**src/rtl/voice_scheduler.sv**
```systemverilog
`default_nettype none
// ============================================================================
// voice_scheduler -- 8-step, 4-voice gate sequencer with a saturating mixer.
// Optional macro: VOICE_SCHEDULER_CHOKE_EN (voices 2 and 3 choke each other).
// Revision: 1.0
// ============================================================================
module voice_scheduler #(
  parameter int GATE_LEN = 4000
) (
  input  logic        clk,
  input  logic        rst_n,
  input  logic        tick,
  input  logic [1:0]  mode,
  input  logic [31:0] pattern,
  input  logic [3:0]  raw_trig,
  input  logic [7:0]  smpl_in0,
  input  logic [7:0]  smpl_in1,
  input  logic [7:0]  smpl_in2,
  input  logic [7:0]  smpl_in3,
  output logic [3:0]  voice_en,
  output logic [2:0]  step_idx,
  output logic [7:0]  mix_out
);

  localparam logic [1:0]  MODE_PLAY = 2'd1;
  localparam logic [1:0]  MODE_RAW  = 2'd2;
  localparam logic [11:0] GATE_LOAD = 12'(GATE_LEN - 1);

  typedef enum logic [1:0] {
    ST_OFF = 2'd0,
    ST_GAP = 2'd1,
    ST_ON  = 2'd2
  } gate_state_t;

  logic       in_play;
  logic       is_play;
  logic       is_raw;
  logic       play_entry;
  logic       force_off;
  logic [3:0] step_trig;
  logic [3:0] trig;
  logic [3:0] choke;
  logic [9:0] mix_sum;

  assign is_play    = (mode == MODE_PLAY);
  assign is_raw     = (mode == MODE_RAW);
  assign play_entry = is_play && !in_play;
  // EDIT (modes 0 and 3) holds every voice off; leaving PLAY kills running gates.
  assign force_off  = (!is_play && !is_raw) || (in_play && !is_play);
  assign step_trig  = pattern[{step_idx, 2'b00} +: 4];

  always_comb begin
    trig = 4'h0;
    if (is_raw)
      trig = raw_trig;
    else if (is_play && !play_entry && tick)
      trig = step_trig;
  end

`ifdef VOICE_SCHEDULER_CHOKE_EN
  // Voice 3 wins a simultaneous trigger of the pair.
  assign choke = {trig[2] & ~trig[3], trig[3], 2'b00};
`else
  assign choke = 4'h0;
`endif

  always_ff @(posedge clk or negedge rst_n) begin
    if (!rst_n) begin
      in_play  <= 1'b0;
      step_idx <= 3'd0;
    end else begin
      in_play <= is_play;
      if (play_entry)
        step_idx <= 3'd0;
      else if (is_play && tick)
        step_idx <= step_idx + 3'd1;
    end
  end

  for (genvar v = 0; v < 4; v++) begin : g_voice
    gate_state_t state;
    logic [11:0] cnt;
    logic        en;

    always_ff @(posedge clk or negedge rst_n) begin
      if (!rst_n) begin
        state <= ST_OFF;
        cnt   <= 12'd0;
        en    <= 1'b0;
      end else if (force_off || choke[v]) begin
        state <= ST_OFF;
        cnt   <= 12'd0;
        en    <= 1'b0;
      end else begin
        case (state)
          ST_OFF: begin
            if (trig[v]) begin
              state <= ST_ON;
              cnt   <= GATE_LOAD;
              en    <= 1'b1;
            end
          end
          ST_GAP: begin
            state <= ST_ON;
            cnt   <= GATE_LOAD;
            en    <= 1'b1;
          end
          ST_ON: begin
            // A retrigger beats expiry so the player always restarts cleanly.
            if (trig[v]) begin
              state <= ST_GAP;
              en    <= 1'b0;
            end else if (cnt == 12'd0) begin
              state <= ST_OFF;
              en    <= 1'b0;
            end else begin
              cnt <= cnt - 12'd1;
            end
          end
          default: begin
            state <= ST_OFF;
            cnt   <= 12'd0;
            en    <= 1'b0;
          end
        endcase
      end
    end

    assign voice_en[v] = en;
  end

  always_comb begin
    mix_sum = 10'd0;
    if (voice_en[0]) mix_sum = mix_sum + {2'b00, smpl_in0};
    if (voice_en[1]) mix_sum = mix_sum + {2'b00, smpl_in1};
    if (voice_en[2]) mix_sum = mix_sum + {2'b00, smpl_in2};
    if (voice_en[3]) mix_sum = mix_sum + {2'b00, smpl_in3};
  end

  always_ff @(posedge clk or negedge rst_n) begin
    if (!rst_n)
      mix_out <= 8'h00;
    else
      mix_out <= (mix_sum > 10'd255) ? 8'hFF : mix_sum[7:0];
  end

endmodule
`default_nettype wire
```
**config.mk**
```make
export PLATFORM = asap7
export DESIGN_NAME = voice_scheduler
export DESIGN_NICKNAME = d
export VERILOG_FILES = /design/src/rtl/voice_scheduler.sv
export SDC_FILE = /design/constraint.sdc
export NUM_CORES = 1
export LEC_CHECK = 0
export BUFFER_PORTS_ARGS = -buffer_cell BUFx2_ASAP7_75t_R
export CORE_ASPECT_RATIO = 1.2
export CORE_UTILIZATION = 25
export CORNER = TC
export DETAILED_ROUTE_END_ITERATION = 16
export PLACE_DENSITY = 0.47
export SLEW_MARGIN = 30
export SYNTH_ARGS = -nofsm -noshare
export SYNTH_HDL_FRONTEND = slang
export SYNTH_SLANG_ARGS = --single-unit
```
**constraint.sdc**
```tcl
# times in ps, capacitances in fF
create_clock -name clk -period 1160 [get_ports clk]
set_clock_uncertainty 10 [all_clocks]
set_input_delay 232 -clock clk [delete_from_list [all_inputs] [get_ports clk]]
set_output_delay 232 -clock clk [all_outputs]
set_load 0.5 [all_outputs]
```
Word-level counts from Yosys, hierarchy flattened
Cells that the tools add are included.

Magnitude comparators: 1. Equality and inequality tests: 26. Shift operators: 1. Mux-type cells: 69. Reduce and logical (&&, ||, !) cells: 28. Add/sub/neg operators: 8.

Operators with widths (count): two-way mux 12 bit (16); one-hot mux 12 bit (3 select lines) (4); logical NOT 12 bit (4); subtractor 12 x 1 -> 12 bit (second input constant) (4); inequality test 3 bit (second input constant) (12); two-way mux 2 bit (16); variable part select 32 x 6 -> 4 bit (1); adder 10 x 8 -> 10 bit (3); two-way mux 10 bit (3); one-hot mux 2 bit (3 select lines) (4); two-way mux 1 bit (16); two-way mux 8 bit (2); inequality test 4 bit (second input constant) (4); one-hot mux 1 bit (3 select lines) (4); AND reduction 3 bit (4); == test 2 x 1 -> 1 bit (second input constant) (5); == test 2 bit (second input constant) (5); > comparator 10 x 8 -> 1 bit (second input constant) (1); logical NOT 2 bit (4); two-way mux 4 bit (2); AND reduction 2 bit (4); logical AND 1 bit (6); two-way mux 3 bit (2); logical NOT 1 bit (4); 3 further kinds (3).

Flip-flop bits (word level): 72. Input bits: 73. Output and inout port bits: 15. Word-level logic and storage cells: 148.

Logic depth before layout (Yosys ltp)
Gate-level depths: netlist (run 1).

Word-level depth: 10. Depth in mapped cells: 27. Mapped depth without buffers: 25.

Least setup slack after synthesis (run 1)
OpenSTA, ideal clock, no wires.

Path kind: input to register. From: input port smpl_in0[1]. To: register mix_out[7]. Arrival: 874.4 ps. Required time: 1126.7 ps. Setup slack: 252.3 ps. Buffers on the path: 1. Setup time: 23.3 ps. Stages: 23. Path through: AND2x2 OA211x2 OR4x1 NOR2x1 FAx1 AO21x1 FAx1 INVx1 OR2x2 OA31x2 OA211x2 AND3x1 OR4x1 OR4x1 NAND3x1 NAND2x1 MAJx2 FAx1 INVx1 OA222x2 BUFx2 OA211x2 OAI21x1.

Word-level cells in the longest chain between the ends: 9.

Ends and longest elaborated chain: from (decl) (RTL line 16) `input logic [7:0] smpl_in0,`; two-way mux 8 bit (*) (RTL line 134) `if (voice_en[0]) mix_sum = mix_sum + {2'b00, smpl_in0};`; adder 10 x 8 -> 10 bit (RTL line 135) `if (voice_en[1]) mix_sum = mix_sum + {2'b00, smpl_in1};`; two-way mux 10 bit (*) (RTL line 135); adder 10 x 8 -> 10 bit (RTL line 136) `if (voice_en[2]) mix_sum = mix_sum + {2'b00, smpl_in2};`; two-way mux 10 bit (*) (RTL line 136); adder 10 x 8 -> 10 bit (RTL line 137) `if (voice_en[3]) mix_sum = mix_sum + {2'b00, smpl_in3};`; two-way mux 10 bit (*) (RTL line 137); > comparator 10 x 8 -> 1 bit (RTL line 144) `mix_out <= (mix_sum > 10'd255) ? 8'hFF : mix_sum[7:0];`; two-way mux 8 bit (*) (RTL line 144); to (signal assigned) (RTL line 144); to (decl) (RTL line 22) `output logic [7:0] mix_out`.

Mark *: on every way between the ends. The rest lies on a longest branch, timed or not. A chain may end at the register's enable or synchronous reset.

Worst setup path after layout (run 1)
From: register g_voice[0].en. To: register mix_out[7].

Word-level cells in the longest chain between the ends: 9.

Ends and longest elaborated chain: from (decl) (RTL line 83) `logic en;`; from (signal assigned) (RTL line 89) `en <= 1'b0;`; from (signal assigned) (RTL line 93) `en <= 1'b0;`; from (signal assigned) (RTL line 100) `en <= 1'b1;`; two-way mux 8 bit (*) (RTL line 134); adder 10 x 8 -> 10 bit (RTL line 135); two-way mux 10 bit (*) (RTL line 135); adder 10 x 8 -> 10 bit (RTL line 136); two-way mux 10 bit (*) (RTL line 136); adder 10 x 8 -> 10 bit (RTL line 137); two-way mux 10 bit (*) (RTL line 137); > comparator 10 x 8 -> 1 bit (RTL line 144); two-way mux 8 bit (*) (RTL line 144).

Marks and branches as above.

==> impl_results.md, run 1 <==
- Setup_tns: 0 ps
- Final setup fails: 0
- Port Buffers: 87
- WS Path Type: reg -> reg
- Worst-path fanout max: 23
- Final Net Count: 854
- Mapped Cells: 630
- Max_cap viols: 0
- Initial drt markers: 130
- #FFs+latches synth: 68
- Fin crit share: 78.0%
- Num Clock Sinks: 68
- Deepest level of the CTS H-tree: 3
- DRC violations left: 0
- Area share of the largest cell type after synthesis: 32.3%
- Pre-antenna DRT Iters: 4
- Worst Hold Class: reg -> reg
- Std cell rows: 72
- Synth Warn #: 1
- Total leakage power: 0.0644 uW
- RSZ-0062 raised after global routing: no
- Clock Latency Late Sink: 65 ps
- Crit path required time: 1196 ps
- Seq/Total Area, Yosys: 32.3%
- Crit end category: register
- Max-slew headroom: 42.9%
- Cts hold-fix bufs: 0
- Die X: 18.3 um
- Remaining antenna violation count: 0
- DP HPWL: 1.35 mm
- WL final: 1.75 mm
- Cell variety after synth: 43
- I/O Pins: 88
- Ratio of cells with drive above 1 in the final layout: 31.2%
- Clock Pin Slew Worst Setup and Hold Paths: 25 ps
- Most frequent cells in the layout: INVx1 (92), BUFx2 (87), AO21x1 (68), DFFASRHQNx1 (68), TIEHIx1 (68)
- Avg WL per Cell: 1.91 um
- Status: finished clean
- Max Root-Sink Buffers: 2
- Dpl ws: 203 ps
- Synth area leader: DFFASRHQNx1
- Root Driver: BUFx4
- CTS resizes: 0
- Hold Fails Final Rpt: 0
- Worst EP arrival: 941 ps
- Synth area leaders: DFFASRHQNx1 (32%), AO21x1 (7.5%), NAND2x1 (5.5%)
- Die Area: 394 um2
- Critical Path Source Type: register
- Via Count: 5915
- Fmax achieved: 1110 MHz
- Largest net degree at the start of global routing: 32
- Initial Utilization: 25.2%
- Worst hold margin: 45.9 ps
- Area of the core: 316 um2
- CTS tree: done
- GRT Total Usage: 5.38%
- Antenna cells: 0
- Ys async rst share: 100%
- Routability cong.: 0.554
- Fill count: 1520
- Setup Buffers After CTS: 0
- Area grow syn2layout: 17.0%
- GRT overflow: 0
- Slew @ Worst Pin: 183 ps
- Ys flop type: DFFASRHQNx1
- First-pass GRT wire length: 2.73 mm
- CTS buffer count: 9
- Final setup margin: 255 ps
- Via-to-Cell Ratio: 6.45
- Power Density: 2480 nW/um2
- Vias in the first global route: 5402
- Max IR drop VDD: 0.593 mV
- Final min period: 905 ps
- Max Slew Vio Count: 0
- Mapped Area: 79.7 um2
- Syn Area/Cell: 0.126 um2
- Most common cell after layout, fill and taps aside: INVx1
- Die height: 21.6 um
cell type report:
| type | count | area, um2 | area share [%] |
|---|---|---|---|
| timing repair buffer | 95 | 7.68 | 8.24 |
| clock inverter | 5 | 0.408 | 0.438 |
| tie | 68 | 2.97 | 3.19 |
| clock buffer | 11 | 1.30 | 1.39 |
| inverter | 92 | 4.02 | 4.32 |
| sequential | 68 | 25.8 | 27.6 |
| tap | 144 | 4.20 | 4.50 |
| multi-input combinational | 434 | 46.9 | 50.3 |
kinds of logic (layout without fill, tap and decap cells):
kind of cell / count (synthesis) / in the layout / share of synthesized area [%]
XOR/XNOR: 13 / 13 / 2.62
other: 1 / 68 / 0.0549
adder cells (fa/ha/maj): 21 / 21 / 4.65
flip-flops: 68 / 68 / 32.3
AND/OR/NAND/NOR: 177 / 177 / 20.5
AO/OA/AOI/OAI: 223 / 223 / 31.1
buffers and inverters: 127 / 203 / 8.76
Yosys cell counts (14+ instances only):
| library cell | n |
|---|---|
| OAI21x1 | 32 |
| AO32x1 | 20 |
| OA21x2 | 23 |
| NAND2x1 | 50 |
| AO21x1 | 68 |
| BUFx2 | 23 |
| NOR2x1 | 17 |
| INVx1 | 92 |
| AOI21x1 | 19 |
| DFFASRHQNx1 | 68 |
| AND3x1 | 32 |
| OR3x1 | 14 |
| AND2x2 | 39 |
| OA211x2 | 27 |
registers in the layout, summed over array words and instances (netlist names):
register and flops:
g_voice.en 1, g_voice.state 7, g_voice.cnt 48, in_play 1, mix_out 8, step_idx 3
power by group:
group          leakage [uW]  internal (uW)  switching (uW)  total (uW)
clock               0.00208           22.4            27.5        49.8
combinational        0.0513           46.7            49.5        96.3
sequential           0.0110           71.8            13.4        85.2
final timing paths:
kind / start / to / slack, ps / cells after the start
worst max-delay path: g_voice[0].en / mix_out[7] / 255 / 23
worst min-delay path: g_voice[3].cnt[9] / g_voice[3].cnt[9] / 46 / 1
worst max register to register: g_voice[0].en / mix_out[7] / 255 / 23
worst min register to register: g_voice[3].cnt[9] / g_voice[3].cnt[9] / 46 / 1
max in group asynchronous: rst_n / g_voice[2].cnt[5] / 912 / 3
min in group asynchronous: rst_n / g_voice[0].cnt[6] / 165 / 2
routing by layer:
| metal | vias up | wire length, um | share of wire (%) | global-route usage [%] |
|---|---|---|---|---|
| M6 | 0 | 0 | 0 | 0 |
| M3 | 228 | 817 | 47 | 10.2 |
| M7 | - | 0 | 0 | 0 |
| M1 | 2358 | - | - | - |
| M5 | 0 | 52 | 3.0 | 1.76 |
| M2 | 3296 | 728 | 42 | 12.1 |
| M4 | 33 | 150 | 8.6 | 2.46 |
critical path: stages, from the launching register on:
cell and delay, ps:
DFFASRHQNx1 97, INVx1 98, AND3x1 50, INVx1 14
FAx1 42, AO21x1 34, FAx1 35, FAx1 32
FAx1 29, INVx1 24, OR2x2 27, OA31x2 33
OA211x2 34, AND3x1 18, OR4x1 43, OR4x1 46
NAND3x1 25, NAND2x1 16, MAJx2 32, FAx1 21
INVx1 12, OA222x2 49, OA211x2 48, OAI21x1 9
through the flow:
step | power (uW) | cell area, um2 | instances | utilization (%)
global placement | 183 | 90.5 | 896 | 28.6
detailed placement | 184 | 91.5 | 901 | 29.0
global route | 242 | 93.3 | 917 | 29.5
CTS | 234 | 93.3 | 917 | 29.5
finish | 231 | 93.3 | 917 | 29.5
floorplan | 166 | 82.6 | 697 | -
Note: power is estimated with default switching activity, not from simulation.
==> run 2, diff against run 1 <==
PLACE_DENSITY = 0.49   (was 0.47)
clock period = 750 ps   (was 1160 ps; I/O delays follow)
==> impl_results.md, run 2 (same netlist as run 1, synthesis figures left out) <==
- Most frequent cells in the layout: INVx1 (91), BUFx2 (83), DFFASRHQNx1 (68), TIEHIx1 (68), AO21x1 (66)
- Final min period: 745 ps
- Hold Fails Final Rpt: 0
- Max Slew Vio Count: 0
- Worst R2R Path Depth: 23
- Crit end category: register
- Max_cap viols: 0
- GRT overflow: 0
- Area grow syn2layout: 21.4%
- Die X: 18.3 um
- Ratio of cells with drive above 1 in the final layout: 34.6%
- Deepest level of the CTS H-tree: 3
- Via-to-Cell Ratio: 6.25
- Num Clock Sinks: 68
- Worst EP arrival: 780 ps
- Initial drt markers: 129
- Clock Latency Late Sink: 65 ps
- Largest net degree at the start of global routing: 30
- Routability cong.: 0.549
- WS Path Type: in -> reg
- Finished Layout Cells: 953
- Dpl cells: 936
- DRC violations left: 0
- Fmax achieved: 1340 MHz
- Fin crit share: 99.3%
- Clock Pin Slew Worst Setup and Hold Paths: 26 ps
- CP peak stage delay: 45 ps
- CTS buffer count: 9
- First-pass GRT wire length: 2.78 mm
- Crit-path slowest cell: OR4x1
- Die height: 21.6 um
- Most common cell after layout, fill and taps aside: INVx1
- Status: finished clean
- Fin util: 30.6%
- Power Density: 3760 nW/um2
- Hold path start: g_voice[3].cnt[9]
- Max IR drop VDD: 1.19 mV
- Port Buffers: 87
- Crit Reg-Reg Endpoint: mix_out[1]
- Final setup fails: 0
- Pre-antenna DRT Iters: 4
- Slew @ Worst Pin: 183 ps
- Avg WL per Cell: 1.81 um
- Root Driver: BUFx4
- Reg area: 25.8 um2
- Vias in the first global route: 5552
- Final setup margin: 4.95 ps
- Hold Path Stages: 1
- Remaining antenna violation count: 0
- Max reg flops: 48
- CTS tree: done
- Biggest regs: g_voice.cnt (48), mix_out (8), g_voice.state (7)
- GRT Total Usage: 5.42%
- Critical Path Source Type: primary input
- DP HPWL: 1.37 mm
- Die Area: 394 um2
- Critical-path cell list: BUFx3 > AND2x4 > OA211x2 > OR4x1 > NOR2x1 > FAx1 > AO21x2 > FAx1 > INVx1 > OR2x2 > OA31x2 > OA211x2 > AND3x1 > OR4x1 > OR4x1 > NAND3x1 > NAND2x1 > MAJx2 > FAx1 > INVx1 > OA222x2 > OA211x2 > INVx1
- Total Power: 364 uW
- Dpl ws: -78.3 ps
- Worst-path fanout max: 7
- Via Count: 5955
- I/O Pins: 88
- WL final: 1.73 mm
- Worst hold endpoint: g_voice[3].cnt[9]
- FF-to-FF setup slack: 15 ps
- Std cell rows: 72
- Setup_tns: 0 ps
- Max-slew headroom: 42.7%
- Antenna cells: 0
- RSZ-0062 raised after global routing: yes
- Area of the core: 316 um2
- Top reg by flops: g_voice.cnt
- Initial Utilization: 25.2%
- Area of the multi-input gates: 47.0 um2
- Max Root-Sink Buffers: 2
- Fill count: 1548
- Crit path required time: 785 ps
- Final Net Count: 890
- Total leakage power: 0.0705 uW
- Worst Hold Class: reg -> reg
- Reg-to-reg startpoint: g_voice[0].en
## run 2: changes by cell type in the layout (fill, tap and decap cells not counted), moves of 2 or more
cell,change
AO21x2,+2
AO21x1,-2
BUFx3,+35
BUFx6f,+3
BUFx4f,+2
INVx6,+2
BUFx2,-4
## run 2: worst max path at each step
stage | startpoint | to | slack (ps)
6_report | smpl_in1[1] | mix_out[1] | 5
5_1_grt | g_voice[0].en | mix_out[1] | -17
4_1_cts | smpl_in0[1] | mix_out[1] | 0.9
3_5_place_dp | smpl_in0[1] | mix_out[7] | -78
3_3_place_gp | smpl_in0[1] | mix_out[7] | -74
2_1_floorplan | smpl_in0[1] | mix_out[7] | -44
## run 2: repair_timing
| action | in CTS | in global routing |
|---|---|---|
| setup buffers | 1 | 0 |
| gates resized for setup | 3 | 7 |
| pin swaps | 1 | 6 |
| hold buffers | 0 | 0 |
| endpoints found under the setup margin | 4 | 8 |
## run 2: worst max-delay path, delay by kind of cell
family | cells | cell delay, ps
buf+inv | 4 | 56
simple gates | 9 | 237
fa+ha+maj | 4 | 114
compound gates | 6 | 219
## run 2: layout make-up
class / count / share of cell area, %
clock buffer: 10 / 1.16
clock inverter: 6 / 0.588
inverter: 92 / 4.17
multi-input combinational: 434 / 48.5
sequential: 68 / 26.6
tap: 144 / 4.34
tie: 68 / 3.07
timing repair buffer: 131 / 11.5
## run 2: layer usage
layer	up-vias	wire [um]	global-route usage, %	share of wire [%]
M4	32	130	2.05	7.5
M1	2430	-	-	-
M6	0	0	0	0
M7	-	0	0	0
M3	184	819	10.4	47
M2	3309	728	12.3	42
M5	0	50	1.77	2.9
## run 2: per-stage QoR
stage	cell area [um2]	hold slack, ps
after floorplan	82.8	44.3
after global placement	93.9	46.1
after detailed placement	94.8	47.1
after CTS	96.6	46.0
after global routing	96.8	48.9
final	96.8	46.5
## run 2: where the power goes
part | total [uW] | leakage (uW) | internal [uW] | switching (uW)
Clock | 76.3 | 0.00207 | 31.6 | 44.8
Sequential | 131 | 0.0110 | 111 | 19.5
Combinational | 157 | 0.0574 | 78.5 | 78.7
==> run 3, diff against run 2 <==
CORE_MARGIN = 0.75   (was unset)
PLACE_DENSITY = 0.47   (was 0.49)
clock period = 790 ps   (was 750 ps; I/O delays follow)
==> impl_results.md, run 3 (same netlist as run 1, synthesis figures left out) <==
- CTS resizes: 0
- Power Density: 3650 nW/um2
- Die X: 17.8 um
- RSZ-0062 raised after global routing: no
- Most common cell after layout, fill and taps aside: INVx1
- Max reg flops: 48
- CTS buffer count: 9
- I/O Pins: 88
- Sequential power share: 35.5%
- Num Clock Sinks: 68
- Dpl cell area: 94.2 um2
- Avg WL per Cell: 1.84 um
- Crit path required time: 827 ps
- Int Pwr: 217 uW
- Fill count: 1582
- DRC violations left: 0
- Die Area: 375 um2
- Cts hold-fix bufs: 0
- Setup Buffers After CTS: 0
- Via-to-Cell Ratio: 6.42
- Design Area, Final: 96.1 um2
- Routability cong.: 0.532
- Worst Hold Class: reg -> reg
- Antenna cells: 0
- Max Root-Sink Buffers: 2
- Final min period: 765 ps
- Top reg by flops: g_voice.cnt
- FF-to-FF setup slack: 43 ps
- Remaining antenna violation count: 0
- Hold path start: g_voice[3].cnt[9]
- Fmax achieved: 1310 MHz
- Clk pwr share: 22.5%
- Reg-to-reg startpoint: g_voice[0].en
- Worst EP arrival: 802 ps
- Total leakage power: 0.0691 uW
- Initial drt markers: 103
- Std cell rows: 72
- Ratio of cells with drive above 1 in the final layout: 33.9%
- Deepest level of the CTS H-tree: 3
- Area grow syn2layout: 20.5%
- GRT Total Usage: 5.75%
- Final setup fails: 0
- Crit end category: register
- Worst-path fanout max: 7
- Area of the core: 316 um2
- Vias in the first global route: 5719
- DP HPWL: 1.37 mm
- Logic pwr share: 42.0%
- Initial Utilization: 25.2%
- Root Driver: BUFx4
- WL final: 1.74 mm
- Max_cap viols: 0
- CTS tree: done
- Clock Pin Slew Worst Setup and Hold Paths: 23 ps
- Worst hold margin: 45.3 ps
- Switch share: 37.9%
- Largest net degree at the start of global routing: 30
- Via Count: 6076
- Max-slew headroom: 41.9%
- Slew @ Worst Pin: 186 ps
- Dpl cells: 931
- GRT overflow: 0
- Max Slew Vio Count: 0
- Max IR drop VDD: 1.24 mV
- Setup_tns: 0 ps
- Pre-antenna DRT Iters: 4
- Final Net Count: 884
- Die height: 21.1 um
- First-pass GRT wire length: 2.78 mm
- Fin crit share: 96.8%
- Port Buffers: 87
- Biggest regs: g_voice.cnt (48), mix_out (8), g_voice.state (7)
- Most frequent cells in the layout: INVx1 (92), BUFx2 (87), DFFASRHQNx1 (68), TIEHIx1 (68), AO21x1 (67)
- Sw Pwr: 133 uW
- Clock Latency Late Sink: 66 ps
- Hold Fails Final Rpt: 0
- WS Path Type: in -> reg
- Critical Path Source Type: primary input
- Status: finished clean
- Fin util: 30.4%
- Critical path launch point: smpl_in0[1]
- Finished Layout Cells: 947
==> run 3: cell count changes in the layout (fill, tap and decap cells not counted), sizes merged <==
| cell | before | now |
|---|---|---|
| BUF | 141 | 137 |
| INV | 98 | 96 |
==> run 3: area by class of cell <==
| type | instances | area, um2 | area share [%] |
|---|---|---|---|
| well taps | 144 | 4.20 | 4.37 |
| clock inverters | 4 | 0.335 | 0.349 |
| tie cells | 68 | 2.97 | 3.10 |
| flip-flops and latches | 68 | 25.8 | 26.8 |
| repair buffers | 125 | 10.2 | 10.7 |
| clock buffers | 12 | 1.53 | 1.59 |
| inverters | 92 | 4.02 | 4.19 |
| multi-input cells | 434 | 47.0 | 48.9 |
==> run 3: power by group through the flow <==
stage | clock network, uW | logic [uW] | registers (uW)
detailed placement | 0 | 149 | 127
CTS | 81.0 | 149 | 124
floorplan | 0 | 121 | 124
global route | 84.1 | 157 | 126
finish | 78.8 | 147 | 124
global placement | 0 | 147 | 127
==> run 3: layer usage <==
layer / wire [um] / track usage [%] / vias to the layer above
M7: 0 / 0 / -
M6: 0 / 0 / 0
M5: 46 / 1.76 / 0
M4: 134 / 2.15 / 37
M3: 834 / 11.4 / 212
M2: 729 / 12.8 / 3409
M1: - / - / 2418
==> run 3: path summary, 6_finish.rpt <==
kind | to | depth (start not counted)
min in group asynchronous | g_voice[2].cnt[8] | 2
worst min register to register | g_voice[3].cnt[9] | 1
worst max-delay path | mix_out[1] | 23
max in group asynchronous | g_voice[0].cnt[2] | 3
worst max register to register | mix_out[1] | 23
worst min-delay path | g_voice[3].cnt[9] | 1
==> run 3: through the flow <==
stage | total power [uW] | worst slack, ps
2_1_floorplan | 245 | -12.2
3_3_place_gp | 274 | -48.6
3_5_place_dp | 275 | -51.2
4_1_cts | 354 | 22.2
5_1_grt | 367 | 3.54
6_report | 350 | 25.1
==> run 3: worst max-delay path: stages <==
cell	delay [ps]
BUFx2	21
AND2x4	21
OA211x2	33
OR4x1	42
NOR2x1	19
FAx1	41
AO21x2	34
FAx1	22
INVx1	19
OR2x2	26
OA31x2	33
OA211x2	34
AND3x1	18
OR4x1	39
OR4x1	45
NAND3x1	21
NAND2x1	14
MAJx2	30
FAx1	22
INVx1	12
OA222x2	44
OA211x2	44
INVx1	9
